The PDK used here is IHP SG13G2 with a modified .lib file: the timing, capacitance and power values were changed, while the .lef, .gds and wire RC files are unchanged. All results below are for the modified .lib, and differ from what the original PDK gives.

===== src/rtl/r_pipeline_core.sv =====
// rtl/r_pipeline_core.sv - five-stage R-type integer pipeline with EX forwarding and WB-to-ID bypass
// IF/ID, ID/EX, EX/MEM and MEM/WB each carry a valid bit; MEM is a pass-through stage.
module r_pipeline_core #(
  parameter int          DATA_W   = 32,
  parameter logic [31:0] RESET_PC = 32'h0000_0000,
  parameter logic [31:0] PC_STEP  = 32'd4
) (
  input  logic              clk,
  input  logic              rst,
  output logic [31:0]       pc_o,
  input  logic [31:0]       instr_i,
  input  logic              stall_i,
  output logic              wb_en_o,
  output logic [4:0]        wb_addr_o,
  output logic [DATA_W-1:0] wb_data_o,
  output logic [31:0]       retired_o,
  input  logic [4:0]        dbg_addr_i,
  output logic [DATA_W-1:0] dbg_data_o
);

  localparam logic [5:0]  FN_ADD   = 6'h20;
  localparam logic [5:0]  FN_SUB   = 6'h22;
  localparam logic [5:0]  FN_AND   = 6'h24;
  localparam logic [5:0]  FN_OR    = 6'h25;
  localparam logic [5:0]  FN_SLT   = 6'h2A;
  localparam logic [5:0]  FN_SLL   = 6'h00;
  localparam logic [5:0]  FN_SRL   = 6'h02;
  localparam logic [31:0] DATA_W_U = 32'(DATA_W);

  logic [31:0]       pc_q;
  logic [31:0]       retired_q;
  logic [DATA_W-1:0] rf [32];

  logic              ifid_valid;
  logic [31:0]       ifid_instr;

  logic              idex_valid;
  logic              idex_we;
  logic [4:0]        idex_rs;
  logic [4:0]        idex_rt;
  logic [4:0]        idex_rd;
  logic [4:0]        idex_shamt;
  logic [5:0]        idex_funct;
  logic [DATA_W-1:0] idex_a;
  logic [DATA_W-1:0] idex_b;

  logic              exmem_valid;
  logic              exmem_we;
  logic [4:0]        exmem_rd;
  logic [DATA_W-1:0] exmem_res;

  logic              memwb_valid;
  logic              memwb_we;
  logic [4:0]        memwb_rd;
  logic [DATA_W-1:0] memwb_res;

  logic [5:0]        id_opcode;
  logic [5:0]        id_funct;
  logic [4:0]        id_rs;
  logic [4:0]        id_rt;
  logic [4:0]        id_rd;
  logic [4:0]        id_shamt;
  logic              id_known;
  logic              id_we;
  logic [DATA_W-1:0] id_a;
  logic [DATA_W-1:0] id_b;

  logic              memwb_wr;
  logic              exmem_wr;
  logic [DATA_W-1:0] ex_a;
  logic [DATA_W-1:0] ex_b;
  logic [DATA_W-1:0] ex_res;
  logic              shamt_big;

  assign id_opcode = ifid_instr[31:26];
  assign id_rs     = ifid_instr[25:21];
  assign id_rt     = ifid_instr[20:16];
  assign id_rd     = ifid_instr[15:11];
  assign id_shamt  = ifid_instr[10:6];
  assign id_funct  = ifid_instr[5:0];

  always_comb begin
    id_known = 1'b0;
    if (id_opcode == 6'd0) begin
      case (id_funct)
        FN_ADD, FN_SUB, FN_AND, FN_OR, FN_SLT, FN_SLL, FN_SRL: id_known = 1'b1;
        default: id_known = 1'b0;
      endcase
    end
  end

  // Writes to r0 are dropped at decode so neither the file nor wb_en_o ever sees them.
  assign id_we    = ifid_valid && id_known && (id_rd != 5'd0);
  assign memwb_wr = memwb_valid && memwb_we;
  assign exmem_wr = exmem_valid && exmem_we;

  always_comb begin
    id_a = rf[id_rs];
    if (id_rs == 5'd0)
      id_a = '0;
    else if (memwb_wr && (memwb_rd == id_rs))
      id_a = memwb_res;

    id_b = rf[id_rt];
    if (id_rt == 5'd0)
      id_b = '0;
    else if (memwb_wr && (memwb_rd == id_rt))
      id_b = memwb_res;
  end

  // The youngest producer wins: EX/MEM before MEM/WB before the captured operand.
  always_comb begin
    ex_a = idex_a;
    if (exmem_wr && (exmem_rd != 5'd0) && (exmem_rd == idex_rs))
      ex_a = exmem_res;
    else if (memwb_wr && (memwb_rd != 5'd0) && (memwb_rd == idex_rs))
      ex_a = memwb_res;

    ex_b = idex_b;
    if (exmem_wr && (exmem_rd != 5'd0) && (exmem_rd == idex_rt))
      ex_b = exmem_res;
    else if (memwb_wr && (memwb_rd != 5'd0) && (memwb_rd == idex_rt))
      ex_b = memwb_res;
  end

  assign shamt_big = {27'd0, idex_shamt} >= DATA_W_U;

  always_comb begin
    ex_res = '0;
    case (idex_funct)
      FN_ADD:  ex_res = ex_a + ex_b;
      FN_SUB:  ex_res = ex_a - ex_b;
      FN_AND:  ex_res = ex_a & ex_b;
      FN_OR:   ex_res = ex_a | ex_b;
      FN_SLT:  ex_res = {{(DATA_W-1){1'b0}}, ($signed(ex_a) < $signed(ex_b))};
      FN_SLL:  ex_res = shamt_big ? '0 : (ex_b << idex_shamt);
      FN_SRL:  ex_res = shamt_big ? '0 : (ex_b >> idex_shamt);
      default: ex_res = '0;
    endcase
  end

  always_ff @(posedge clk) begin
    if (rst) begin
      pc_q        <= RESET_PC;
      retired_q   <= '0;
      ifid_valid  <= 1'b0;
      ifid_instr  <= '0;
      idex_valid  <= 1'b0;
      idex_we     <= 1'b0;
      idex_rs     <= '0;
      idex_rt     <= '0;
      idex_rd     <= '0;
      idex_shamt  <= '0;
      idex_funct  <= '0;
      idex_a      <= '0;
      idex_b      <= '0;
      exmem_valid <= 1'b0;
      exmem_we    <= 1'b0;
      exmem_rd    <= '0;
      exmem_res   <= '0;
      memwb_valid <= 1'b0;
      memwb_we    <= 1'b0;
      memwb_rd    <= '0;
      memwb_res   <= '0;
    end else if (!stall_i) begin
      pc_q        <= pc_q + PC_STEP;
      ifid_valid  <= 1'b1;
      ifid_instr  <= instr_i;
      idex_valid  <= ifid_valid;
      idex_we     <= id_we;
      idex_rs     <= id_rs;
      idex_rt     <= id_rt;
      idex_rd     <= id_rd;
      idex_shamt  <= id_shamt;
      idex_funct  <= id_funct;
      idex_a      <= id_a;
      idex_b      <= id_b;
      exmem_valid <= idex_valid;
      exmem_we    <= idex_valid && idex_we;
      exmem_rd    <= idex_rd;
      exmem_res   <= ex_res;
      memwb_valid <= exmem_valid;
      memwb_we    <= exmem_wr;
      memwb_rd    <= exmem_rd;
      memwb_res   <= exmem_res;
      if (memwb_valid)
        retired_q <= retired_q + 32'd1;
    end
  end

  always_ff @(posedge clk) begin
    if (rst) begin
      for (int i = 0; i < 32; i++)
        rf[i] <= '0;
    end else if (!stall_i && memwb_wr) begin
      rf[memwb_rd] <= memwb_res;
    end
  end

  assign pc_o       = pc_q;
  assign retired_o  = retired_q;
  assign wb_en_o    = memwb_wr && !stall_i && !rst;
  assign wb_addr_o  = memwb_rd;
  assign wb_data_o  = memwb_res;
  assign dbg_data_o = (dbg_addr_i == 5'd0) ? '0 : rf[dbg_addr_i];

endmodule

===== config.mk =====
export PLATFORM = ihp-sg13g2
export DESIGN_NAME = r_pipeline_core
export DESIGN_NICKNAME = d
export VERILOG_FILES = /design/src/rtl/r_pipeline_core.sv
export SDC_FILE = /design/constraint.sdc
export NUM_CORES = 2
export LEC_CHECK = 0
export ABC_AREA = 1
export BUFFER_PORTS_ARGS = -buffer_cell sg13g2_buf_2
export CORE_MARGIN = 20
export CORE_UTILIZATION = 25
export DETAILED_ROUTE_END_ITERATION = 8
export LIB_FILES = /design/modified/sg13g2_stdcell_typ_1p20V_25C.lib
export PLACE_DENSITY = 0.43
export SYNTH_ARGS = -nofsm -noshare
export SYNTH_HDL_FRONTEND = slang
export SYNTH_SLANG_ARGS = --single-unit
export TNS_END_PERCENT = 100

===== constraint.sdc =====
create_clock -name clk -period 6.8 [get_ports clk]
set_clock_uncertainty 0.1 [all_clocks]
set_input_delay 0.68 -clock clk [delete_from_list [all_inputs] [get_ports clk]]
set_output_delay 0.68 -clock clk [all_outputs]
set_load 0.01 [all_outputs]

===== ihp-sg13g2_excerpts/config.mk =====
# Excerpt of ihp-sg13g2/config.mk
# The design's config.mk overrides what is set with ?=.
export DONT_USE_CELLS += \
sg13g2_lgcp_1 \
sg13g2_sighold \
sg13g2_slgcp_1 \
sg13g2_dfrbp_2
export IO_PLACER_V ?= Metal2
export IO_PLACER_H ?= Metal3
export MIN_ROUTING_LAYER    ?= Metal2
export MAX_ROUTING_LAYER    ?= Metal5

===== ihp-sg13g2_excerpts/tech.lef =====
# Excerpt of ihp-sg13g2/lef/sg13g2_tech.lef
LAYER Metal2
  TYPE ROUTING ;
  DIRECTION VERTICAL ;
  PITCH 0.48 ;
  WIDTH 0.20 ;
END Metal2
LAYER Metal3
  TYPE ROUTING ;
  DIRECTION HORIZONTAL ;
  PITCH 0.42 ;
  WIDTH 0.20 ;
END Metal3
LAYER Metal4
  TYPE ROUTING ;
  DIRECTION VERTICAL ;
  PITCH 0.48 ;
  WIDTH 0.20 ;
END Metal4
LAYER Metal5
  TYPE ROUTING ;
  DIRECTION HORIZONTAL ;
  PITCH 0.42 ;
  WIDTH 0.20 ;
END Metal5
# Excerpt of ihp-sg13g2/lef/sg13g2_stdcell.lef
SITE CoreSite
  CLASS CORE ;
  SIZE 0.48 BY 3.78 ;
END CoreSite

===== ihp-sg13g2_excerpts/setRC.tcl =====
# Excerpt of ihp-sg13g2/setRC.tcl
# kohm/um and pF/um, for estimates until the routed wires are extracted.
set_layer_rc -layer Metal2 -resistance 2.53519E-03 -capacitance 1.69121E-04
set_layer_rc -layer Metal3 -resistance 1.54329E-03 -capacitance 1.82832E-04
set_layer_rc -layer Metal4 -resistance 6.31424E-04 -capacitance 1.66454E-04
set_layer_rc -layer Metal5 -resistance 6.84051E-04 -capacitance 8.57431E-05
set_wire_rc -signal -resistance 2.07259E-03 -capacitance 1.73072E-04
set_wire_rc -clock -resistance 2.48603E-03 -capacitance 1.44812E-04

===== ihp-sg13g2_excerpts/modified/cells.lib =====
/* modified .lib: these are not the original PDK's values */
/* An excerpt, not the whole library; the values are the modified ones that the flow read. It holds,
   for a selection of cell families, the type with the most instances after synthesis. It also
   covers part of the worst setup path after synthesis. Some of that path's arcs have their delay
   table, with only the index points near the path's slews and loads. Of an arc's conditions, only
   those that set its delay on the path are kept. The other tables are samples, cut to their first
   index points. Other cells, attributes and tables are omitted. */
/* /design/modified/sg13g2_stdcell_typ_1p20V_25C.lib (modified) */
library (sg13g2_stdcell_typ_1p20V_25C) {
  delay_model : table_lookup;
  capacitive_load_unit (1,pf);
  leakage_power_unit : "1pW";
  time_unit : "1ns";
  voltage_unit : "1V";
  nom_voltage : 1.2;
  power_lut_template (POWER_7x7ds1) {
    variable_1 : input_transition_time;
    variable_2 : total_output_net_capacitance;
  }
  lu_table_template (TIMING_DELAY_7x7ds1) {
    variable_1 : input_net_transition;
    variable_2 : total_output_net_capacitance;
  }
  power_lut_template (passive_POWER_7x1ds1) {
    variable_1 : input_transition_time;
  }
  cell (sg13g2_a21oi_1) {
    area : 9.072;
    cell_leakage_power : 92.7264;
    pin (Y) {
      direction : "output";
      function : "!((A1*A2)+B1)";
      timing () {
        related_pin : "B1";
        timing_sense : negative_unate;
        timing_type : combinational;
        when : "(A1 * !A2)";
        cell_rise (TIMING_DELAY_7x7ds1) {
          index_1 ("0.0186, 0.0966, 0.174");
          index_2 ("0.001, 0.0234, 0.039");
          values ( \
            "0.0314188, 0.126296, 0.190607", \
            "0.0507467, 0.151314, 0.215801", \
            "0.0625246, 0.175173, 0.240332" \
          );
        }
      }
      internal_power () {
        related_pin : "B1";
        rise_power (POWER_7x7ds1) {
          index_1 ("0.0186, 0.0966");
          index_2 ("0.001, 0.0234");
          values ( \
            "0.00260164, 0.00312072", \
            "0.00253268, 0.00283201" \
          );
        }
      }
    }
    pin (A1) {
      direction : "input";
      capacitance : 0.0037674;
    }
    pin (A2) {
      direction : "input";
      capacitance : 0.00381186;
    }
    pin (B1) {
      direction : "input";
      capacitance : 0.00359786;
    }
  }
  cell (sg13g2_and2_1) {
    area : 9.072;
    cell_leakage_power : 200.911;
    pin (X) {
      direction : "output";
      function : "(A*B)";
    }
    pin (A) {
      direction : "input";
      capacitance : 0.0032799;
    }
    pin (B) {
      direction : "input";
      capacitance : 0.00327159;
    }
  }
  cell (sg13g2_and3_1) {
    area : 12.7008;
    pin (X) {
      direction : "output";
      function : "(A*B*C)";
      timing () {
        related_pin : "A";
        timing_sense : positive_unate;
        timing_type : combinational;
        cell_rise (TIMING_DELAY_7x7ds1) {
          index_1 ("0.0186, 0.0966");
          index_2 ("0.001, 0.0234, 0.039");
          values ( \
            "0.0854054, 0.157233, 0.198997", \
            "0.115615, 0.187927, 0.229966" \
          );
        }
      }
    }
    pin (A) {
      direction : "input";
      capacitance : 0.00327108;
    }
    pin (B) {
      direction : "input";
      capacitance : 0.00324359;
    }
    pin (C) {
      direction : "input";
      capacitance : 0.003254;
    }
  }
  cell (sg13g2_buf_1) {
    area : 7.2576;
    cell_leakage_power : 88.2536;
    pin (X) {
      direction : "output";
      function : "A";
    }
    pin (A) {
      direction : "input";
      capacitance : 0.00269343;
    }
  }
  cell (sg13g2_buf_2) {
    area : 9.072;
    pin (X) {
      direction : "output";
      function : "A";
      timing () {
        related_pin : "A";
        timing_sense : positive_unate;
        timing_type : combinational;
        cell_rise (TIMING_DELAY_7x7ds1) {
          index_1 ("0.0186, 0.0966");
          index_2 ("0.001, 0.0468");
          values ( \
            "0.0398085, 0.0896034", \
            "0.066391, 0.116953" \
          );
        }
      }
    }
    pin (A) {
      direction : "input";
      capacitance : 0.00311692;
    }
  }
  cell (sg13g2_buf_8) {
    area : 23.5872;
    pin (X) {
      direction : "output";
      function : "A";
      timing () {
        related_pin : "A";
        timing_sense : positive_unate;
        timing_type : combinational;
        cell_fall (TIMING_DELAY_7x7ds1) {
          index_1 ("0.0186, 0.0966, 0.174");
          index_2 ("0.001, 0.1872, 0.312");
          values ( \
            "0.044759, 0.0912946, 0.116654", \
            "0.0711406, 0.118535, 0.143938", \
            "0.0887053, 0.137636, 0.163049" \
          );
        }
      }
    }
    pin (A) {
      direction : "input";
      capacitance : 0.0101933;
    }
  }
  cell (sg13g2_dfrbpq_1) {
    area : 48.9888;
    cell_leakage_power : 469.675;
    pin (Q) {
      direction : "output";
      function : "IQ";
      timing () {
        related_pin : "CLK";
        timing_sense : non_unate;
        timing_type : rising_edge;
        cell_rise (TIMING_DELAY_7x7ds1) {
          index_1 ("0.0186, 0.0966, 0.174");
          index_2 ("0.001, 0.0234");
          values ( \
            "0.117234, 0.166167", \
            "0.145412, 0.194776", \
            "0.164664, 0.213938" \
          );
        }
      }
    }
    pin (CLK) {
      direction : "input";
      capacitance : 0.00362828;
      internal_power () {
        rise_power (passive_POWER_7x1ds1) {
          index_1 ("0.0186, 0.0966, 0.174");
          values ( \
            "0.013698, 0.013219, 0.0132518" \
          );
        }
      }
    }
    pin (D) {
      direction : "input";
      capacitance : 0.0018597;
    }
    pin (RESET_B) {
      direction : "input";
      capacitance : 0.00666352;
    }
    ff (IQ,IQN) {
      clear : "RESET_B'";
      clocked_on : "CLK";
      next_state : "D";
    }
  }
  cell (sg13g2_inv_1) {
    area : 5.4432;
    cell_leakage_power : 50.4026;
    pin (Y) {
      direction : "output";
      function : "!(A)";
    }
    pin (A) {
      direction : "input";
      capacitance : 0.00344094;
    }
  }
  cell (sg13g2_inv_8) {
    area : 18.144;
    pin (Y) {
      direction : "output";
      function : "!(A)";
      timing () {
        related_pin : "A";
        timing_sense : negative_unate;
        timing_type : combinational;
        cell_rise (TIMING_DELAY_7x7ds1) {
          index_1 ("0.0186, 0.0966, 0.174");
          index_2 ("0.001, 0.1872");
          values ( \
            "0.0176382, 0.0913981", \
            "0.0324536, 0.137176", \
            "0.0395316, 0.173516" \
          );
        }
      }
    }
    pin (A) {
      direction : "input";
      capacitance : 0.0269408;
    }
  }
  cell (sg13g2_mux2_1) {
    area : 18.144;
    cell_leakage_power : 327.631;
    pin (X) {
      direction : "output";
      function : "(!S*A0)+(S*A1)";
      timing () {
        related_pin : "A0";
        timing_sense : positive_unate;
        timing_type : combinational;
        cell_rise (TIMING_DELAY_7x7ds1) {
          index_1 ("0.0186, 0.0966");
          index_2 ("0.001, 0.0234, 0.039");
          values ( \
            "0.0653205, 0.123709, 0.160411", \
            "0.0946831, 0.153347, 0.190128" \
          );
        }
      }
    }
    pin (A0) {
      direction : "input";
      capacitance : 0.00325324;
    }
    pin (A1) {
      direction : "input";
      capacitance : 0.00337499;
    }
    pin (S) {
      direction : "input";
      capacitance : 0.00590886;
    }
  }
  cell (sg13g2_nand2_1) {
    area : 7.2576;
    cell_leakage_power : 99.1196;
    pin (Y) {
      direction : "output";
      function : "!(A*B)";
      timing () {
        related_pin : "A";
        timing_sense : negative_unate;
        timing_type : combinational;
        cell_fall (TIMING_DELAY_7x7ds1) {
          index_1 ("0.0186, 0.0966");
          index_2 ("0.001, 0.0234");
          values ( \
            "0.0271344, 0.111728", \
            "0.0476381, 0.149039" \
          );
        }
      }
    }
    pin (A) {
      direction : "input";
      capacitance : 0.00297251;
    }
    pin (B) {
      direction : "input";
      capacitance : 0.00306746;
    }
  }
  cell (sg13g2_nor2_1) {
    area : 7.2576;
    cell_leakage_power : 106.142;
    pin (Y) {
      direction : "output";
      function : "!(A+B)";
      timing () {
        related_pin : "A";
        timing_sense : negative_unate;
        timing_type : combinational;
        cell_rise (TIMING_DELAY_7x7ds1) {
          index_1 ("0.0186, 0.0966, 0.174");
          index_2 ("0.001, 0.0234, 0.039");
          values ( \
            "0.0406895, 0.167729, 0.254815", \
            "0.0636423, 0.197919, 0.285297", \
            "0.076114, 0.22426, 0.312753" \
          );
        }
      }
    }
    pin (A) {
      direction : "input";
      capacitance : 0.00419614;
    }
    pin (B) {
      direction : "input";
      capacitance : 0.0040283;
    }
  }
  cell (sg13g2_o21ai_1) {
    area : 9.072;
    cell_leakage_power : 132.972;
    pin (Y) {
      direction : "output";
      function : "!((A1+A2)*B1)";
      timing () {
        related_pin : "A2";
        timing_sense : negative_unate;
        timing_type : combinational;
        cell_fall (TIMING_DELAY_7x7ds1) {
          index_1 ("0.0186, 0.0966");
          index_2 ("0.001, 0.0234");
          values ( \
            "0.0322444, 0.109612", \
            "0.0513038, 0.138368" \
          );
        }
      }
      internal_power () {
        related_pin : "B1";
        rise_power (POWER_7x7ds1) {
          index_1 ("0.0186, 0.0966");
          index_2 ("0.001, 0.0234");
          values ( \
            "0.00281361, 0.00366683", \
            "0.00255881, 0.0032747" \
          );
        }
      }
    }
    pin (A1) {
      direction : "input";
      capacitance : 0.00431558;
    }
    pin (A2) {
      direction : "input";
      capacitance : 0.00427597;
    }
    pin (B1) {
      direction : "input";
      capacitance : 0.00410833;
    }
  }
  cell (sg13g2_or2_1) {
    area : 9.072;
    cell_leakage_power : 156.257;
    pin (X) {
      direction : "output";
      function : "(A+B)";
      timing () {
        related_pin : "A";
        timing_sense : positive_unate;
        timing_type : combinational;
        cell_rise (TIMING_DELAY_7x7ds1) {
          index_1 ("0.0186, 0.0966, 0.174");
          index_2 ("0.001, 0.0234, 0.039");
          values ( \
            "0.040584, 0.0880855, 0.119357", \
            "0.0673419, 0.11522, 0.14653", \
            "0.0845978, 0.133102, 0.164382" \
          );
        }
      }
    }
    pin (A) {
      direction : "input";
      capacitance : 0.00229594;
    }
    pin (B) {
      direction : "input";
      capacitance : 0.00213632;
    }
  }
  cell (sg13g2_tiehi) {
    area : 7.2576;
    cell_leakage_power : 63.8727;
    pin (L_HI) {
      direction : "output";
      function : "1";
    }
  }
  cell (sg13g2_xnor2_1) {
    area : 14.5152;
    cell_leakage_power : 231.773;
    pin (Y) {
      direction : "output";
      function : "!(A^B)";
      timing () {
        related_pin : "A";
        timing_sense : non_unate;
        timing_type : combinational;
        cell_rise (TIMING_DELAY_7x7ds1) {
          index_1 ("0.0186, 0.0966");
          index_2 ("0.001, 0.0234");
          values ( \
            "0.0326377, 0.111849", \
            "0.0491627, 0.13115" \
          );
        }
      }
    }
    pin (A) {
      direction : "input";
      capacitance : 0.0059591;
    }
    pin (B) {
      direction : "input";
      capacitance : 0.00539361;
    }
  }
}

(results with the modified .lib)
# The excerpt's cells in the synthesized netlist
[synth_cells_by_type]
columns = ["lib_cell", "count", "total_area_um2"]
rows = [
  ["o21ai_1", 2728, 24748.4],
  ["nand2_1", 2078, 15081.3],
  ["a21oi_1", 2016, 18289.2],
  ["buf_1", 1515, 10995.3],
  ["dfrbpq_1", 1299, 63636.5],
  ["inv_1", 888, 4833.6],
  ["nor2_1", 319, 2315.2],
  ["and2_1", 52, 471.7],
  ["xnor2_1", 31, 450.0],
  ["mux2_1", 17, 308.4],
  ["buf_8", 13, 306.6],
  ["or2_1", 10, 90.7],
  ["buf_2", 8, 72.6],
  ["and3_1", 5, 63.5],
  ["inv_8", 2, 36.3],
  ["tiehi", 1, 7.3],
  ["other types (25)", 1556, 16633.6],
  ["all cells", 12538, 158340.1],
]

# Cell delays on the worst setup path before layout
# Ideal clock, no wire load.
[synth_path_start]
kind = "input port to flip-flop"
port_arrival_ns = 0.6800
[synth_arcs]
columns = ["lib_cell", "arc", "edges", "input_slew_ns", "output_load_pF", "arc_delay_ns"]
rows = [
  ["buf_8", "A->X", "fall->fall", 0.0000, 0.0506, 0.0508],
  ["inv_8", "A->Y", "fall->rise", 0.0240, 0.0168, 0.0251],
  ["and3_1", "A->X", "rise->rise", 0.0188, 0.0032, 0.0924],
  ["buf_2", "A->X", "rise->rise", 0.0315, 0.0145, 0.0589],
  ["nand2_2", "A->Y", "rise->fall", 0.0295, 0.0132, 0.0525],
  ["inv_4", "A->Y", "fall->rise", 0.0498, 0.0141, 0.0363],
  ["nand2_2", "A->Y", "rise->fall", 0.0297, 0.0132, 0.0526],
  ["inv_4", "A->Y", "fall->rise", 0.0497, 0.0141, 0.0363],
  ["nand2_2", "A->Y", "rise->fall", 0.0297, 0.0132, 0.0526],
  ["inv_4", "A->Y", "fall->rise", 0.0497, 0.0112, 0.0337],
  ["nand2_1", "A->Y", "rise->fall", 0.0267, 0.0132, 0.0764],
  ["inv_4", "A->Y", "fall->rise", 0.0793, 0.0141, 0.0438],
  ["[... 42 more ...]", "--", "--", "--", "--", "--"],
  ["nand2_2", "A->Y", "rise->fall", 0.0352, 0.0132, 0.0542],
  ["inv_4", "A->Y", "fall->rise", 0.0497, 0.0112, 0.0337],
  ["nand2_1", "A->Y", "rise->fall", 0.0267, 0.0132, 0.0764],
  ["inv_4", "A->Y", "fall->rise", 0.0793, 0.0141, 0.0438],
  ["nand2_2", "A->Y", "rise->fall", 0.0352, 0.0132, 0.0542],
  ["inv_4", "A->Y", "fall->rise", 0.0497, 0.0112, 0.0337],
  ["nand2_1", "A->Y", "rise->fall", 0.0267, 0.0132, 0.0764],
  ["inv_4", "A->Y", "fall->rise", 0.0793, 0.0145, 0.0442],
  ["nand2_2", "A->Y", "rise->fall", 0.0356, 0.0132, 0.0544],
  ["inv_4", "A->Y", "fall->rise", 0.0498, 0.0125, 0.0349],
  ["o21ai_1", "A2->Y", "rise->fall", 0.0281, 0.0035, 0.0434],
  ["a21oi_1", "B1->Y", "fall->rise", 0.0370, 0.0018, 0.0396],
]
[synth_path_end]
arrival_ns = 4.0501
required_time_ns = 6.6102
slack_ns = 2.5601

(results with the modified .lib)
==> impl_metrics.json <==
{
  "die_w_um": 836,
  "grt_pass1_wl_um": 867000,
  "p_per_area_mw_per_mm2": 152,
  "holdPathEnd": "rf[11][29]",
  "finalMaxSlewViolations": 0,
  "r2r-start": "wb_addr_o[4]",
  "ctsLongestPathBuffers": 4,
  "dpl-instance-area_mm2": 0.169,
  "taps": 0,
  "clk_latency_ns": 0.33,
  "ant_nets": 0,
  "clk_pin_slew_ns": 0.02,
  "ys_ff_latch": 1299,
  "synth_area_leaders": "dfrbpq_1, o21ai_1, a21oi_1, nand2_1, buf_1",
  "vias": 96295,
  "setup_ws_ns": 2.48,
  "grt_usage": 0.113,
  "rsz0062_at_grt": "false",
  "synth_cells": 12538,
  "initial_utilization": 0.252,
  "synth.avg_cell_area_um2": 12.6,
  "worstPathArrival_ns": 3.54,
  "num_rows": 209,
  "numPortBuffers": 171,
  "wl_per_cell_um": 45.0,
  "dieArea_mm2": 0.699,
  "ys_warn_count": 1,
  "postCtsResizedCells": 0,
  "cp_data_required_time_ns": 6.02,
  "rr_worst_depth": 40,
  "layout_common_cells": "o21ai_1, nand2_1, a21oi_1",
  "first_iter_violations": 7448,
  "cap_violations": 0,
  "r2r_end": "exmem_res[31]",
  "drt_drc_violations_left": 0,
  "antenna_found_initial": 9,
  "areaGrowthSynthToFinish_pct": 13.2,
  "htree_levels": 5,
  "crit_fanout": 8,
  "worst_ir_drop_vdd_mv": 14.2,
  "final_common_cell": "o21ai_1",
  "cellLeakagePower_nw": 31000,
  "dp_slack_ns": 2.24,
  "layout-drive-gt1-share": 0.0399,
  "grt_overflow": 0,
  "fin_nets": 14315,
  "grt_pass1_vias": 91892,
  "period_share": 0.635,
  "synth-seq-area-share": 0.402,
  "instances_no_fill": 14296,
  "min_path_cells": 2,
  "coreArea_mm2": 0.628,
  "cts_tree": "done",
  "globalplace.congestion": 0.525,
  "firstDrtPassIters": 6,
  "tightest_slew_ns": 1.14,
  "ios": 174,
  "cts_sinks": 1299,
  "totalWireLength_um": 644000,
  "dp_hpwl_um": 513000,
  "hold_buffers": 0,
  "reg2reg_setup_slack_ns": 2.75,
  "synth_top_area_frac": 0.402,
  "yosys.area.top_type": "dfrbpq_1",
  "viasPerCell": 6.74,
  "min-delay-path-class": "reg2reg",
  "clock.fmax_ghz": 0.232,
  "setup_viol": 0,
  "root_buffer": "buf_16",
  "hp-start": "rf[11][29]",
  "drv_fanout": 0,
  "grt_max_degree": 9,
  "status": "finished, final reports clean",
  "die_h_um": 836,
  "hold_violations": 0,
  "ys.flop_type": "dfrbpq_1",
  "ys_types": 41,
  "postCtsSetupRepairBufs": 0,
  "cts_buffers": 200,
  "drt-metal2-wl_um": 285000,
  "crit_path_end_kind": "primary output",
  "fin_area_mm2": 0.179,
  "start_kind": "primary input",
  "min_period_ns": 4.32,
  "place_inst": 14073,
  "tns_ns": 0,
  "path_class": "in2out",
  "route.metal3.wl_um": 316000,
  "max-slew-margin-rel": 0.544,
  "syn-cell-area_mm2": 0.158,
  "wl_metal4_um": 38600
}
final cells by class:
| type | instances | area (µm²) |
|---|---|---|
| clock buffers | 222 | 10100 |
| inverters | 933 | 5310 |
| repair buffers | 1791 | 13300 |
| tie cells | 1301 | 9440 |
| flip-flops and latches | 1299 | 63600 |
| diodes | 1 | 5.44 |
| fillers | 43816 | 449000 |
| multi-input cells | 8749 | 77400 |
where the power goes:
part           internal [W]  switching, W
clock               0.00816       0.00312
combinational      0.000840       0.00199
sequential           0.0130     0.0000760
logic make-up after synthesis:
group | synth area share
muxes | 0.00195
other | 0.0000917
buffers and inverters | 0.109
xor gates and xnor gates | 0.00321
and+or+nand+nor | 0.173
AOI/OAI and AO/OA | 0.311
DFF | 0.402
how the worst max path moves through the flow:
| stage | start | to |
|---|---|---|
| 2_1_floorplan | stall_i | retired_o[31] |
| 3_3_place_gp | stall_i | retired_o[31] |
| 3_5_place_dp | stall_i | retired_o[31] |
| 4_1_cts | dbg_addr_i[3] | dbg_data_o[13] |
| 5_1_grt | dbg_addr_i[3] | dbg_data_o[4] |
| 6_report | dbg_addr_i[3] | dbg_data_o[6] |
critical path: stages:
cell	delay, ns
buf_2	0.13
nor2_1	0.81
inv_1	0.18
nor2_1	0.89
buf_1	0.35
nor2b_1	0.17
nor4_1	0.06
a21oi_1	0.13
buf_2	0.10
metal layers:
| layer | GRT usage | part of all wire |
|---|---|---|
| Metal3 | 0.203 | 0.49 |
| Metal5 | 0.00212 | 0.0071 |
| Metal4 | 0.00571 | 0.060 |
| Metal2 | 0.246 | 0.44 |
state kept, by name (all words and copies together) (netlist names), 5 cells and up, named ones only:
signal	cells
idex_rs	5
ifid_instr	32
exmem_rd	5
pc_o	30
idex_b	32
idex_rt	5
idex_funct	6
wb_data_o	32
idex_rd	5
exmem_res	32
retired_o	32
rf	1024
idex_shamt	5
idex_a	32
wb_addr_o	5
cells in the mapped netlist (11+ instances only):
| library cell | instances |
|---|---|
| a21o_1 | 134 |
| nand3_1 | 516 |
| nand4_1 | 17 |
| xnor2_1 | 31 |
| inv_1 | 888 |
| buf_1 | 1515 |
| nand3b_1 | 33 |
| mux2_1 | 17 |
| nor2b_1 | 26 |
| a22oi_1 | 261 |
| nor2_1 | 319 |
| inv_4 | 34 |
| nand2b_1 | 142 |
| nand2_1 | 2078 |
| nor3_1 | 100 |
| nor4_1 | 26 |
| dfrbpq_1 | 1299 |
| and2_1 | 52 |
| o21ai_1 | 2728 |
| a21oi_2 | 19 |
| a21oi_1 | 2016 |
| a221oi_1 | 92 |
| buf_8 | 13 |
| nand2_2 | 91 |
| nor2_2 | 11 |
metrics by stage:
stage / power (W) / hold WS [ns] / util
floorplan: 0.0148 / 0.111 / -
global placement: 0.0159 / 0.118 / 0.269
detailed placement: 0.0159 / 0.121 / 0.269
CTS: 0.0271 / 0.111 / 0.285
global route: 0.0277 / 0.127 / 0.285
finish: 0.0272 / 0.124 / 0.285
Power figures use the tool's default switching activity.
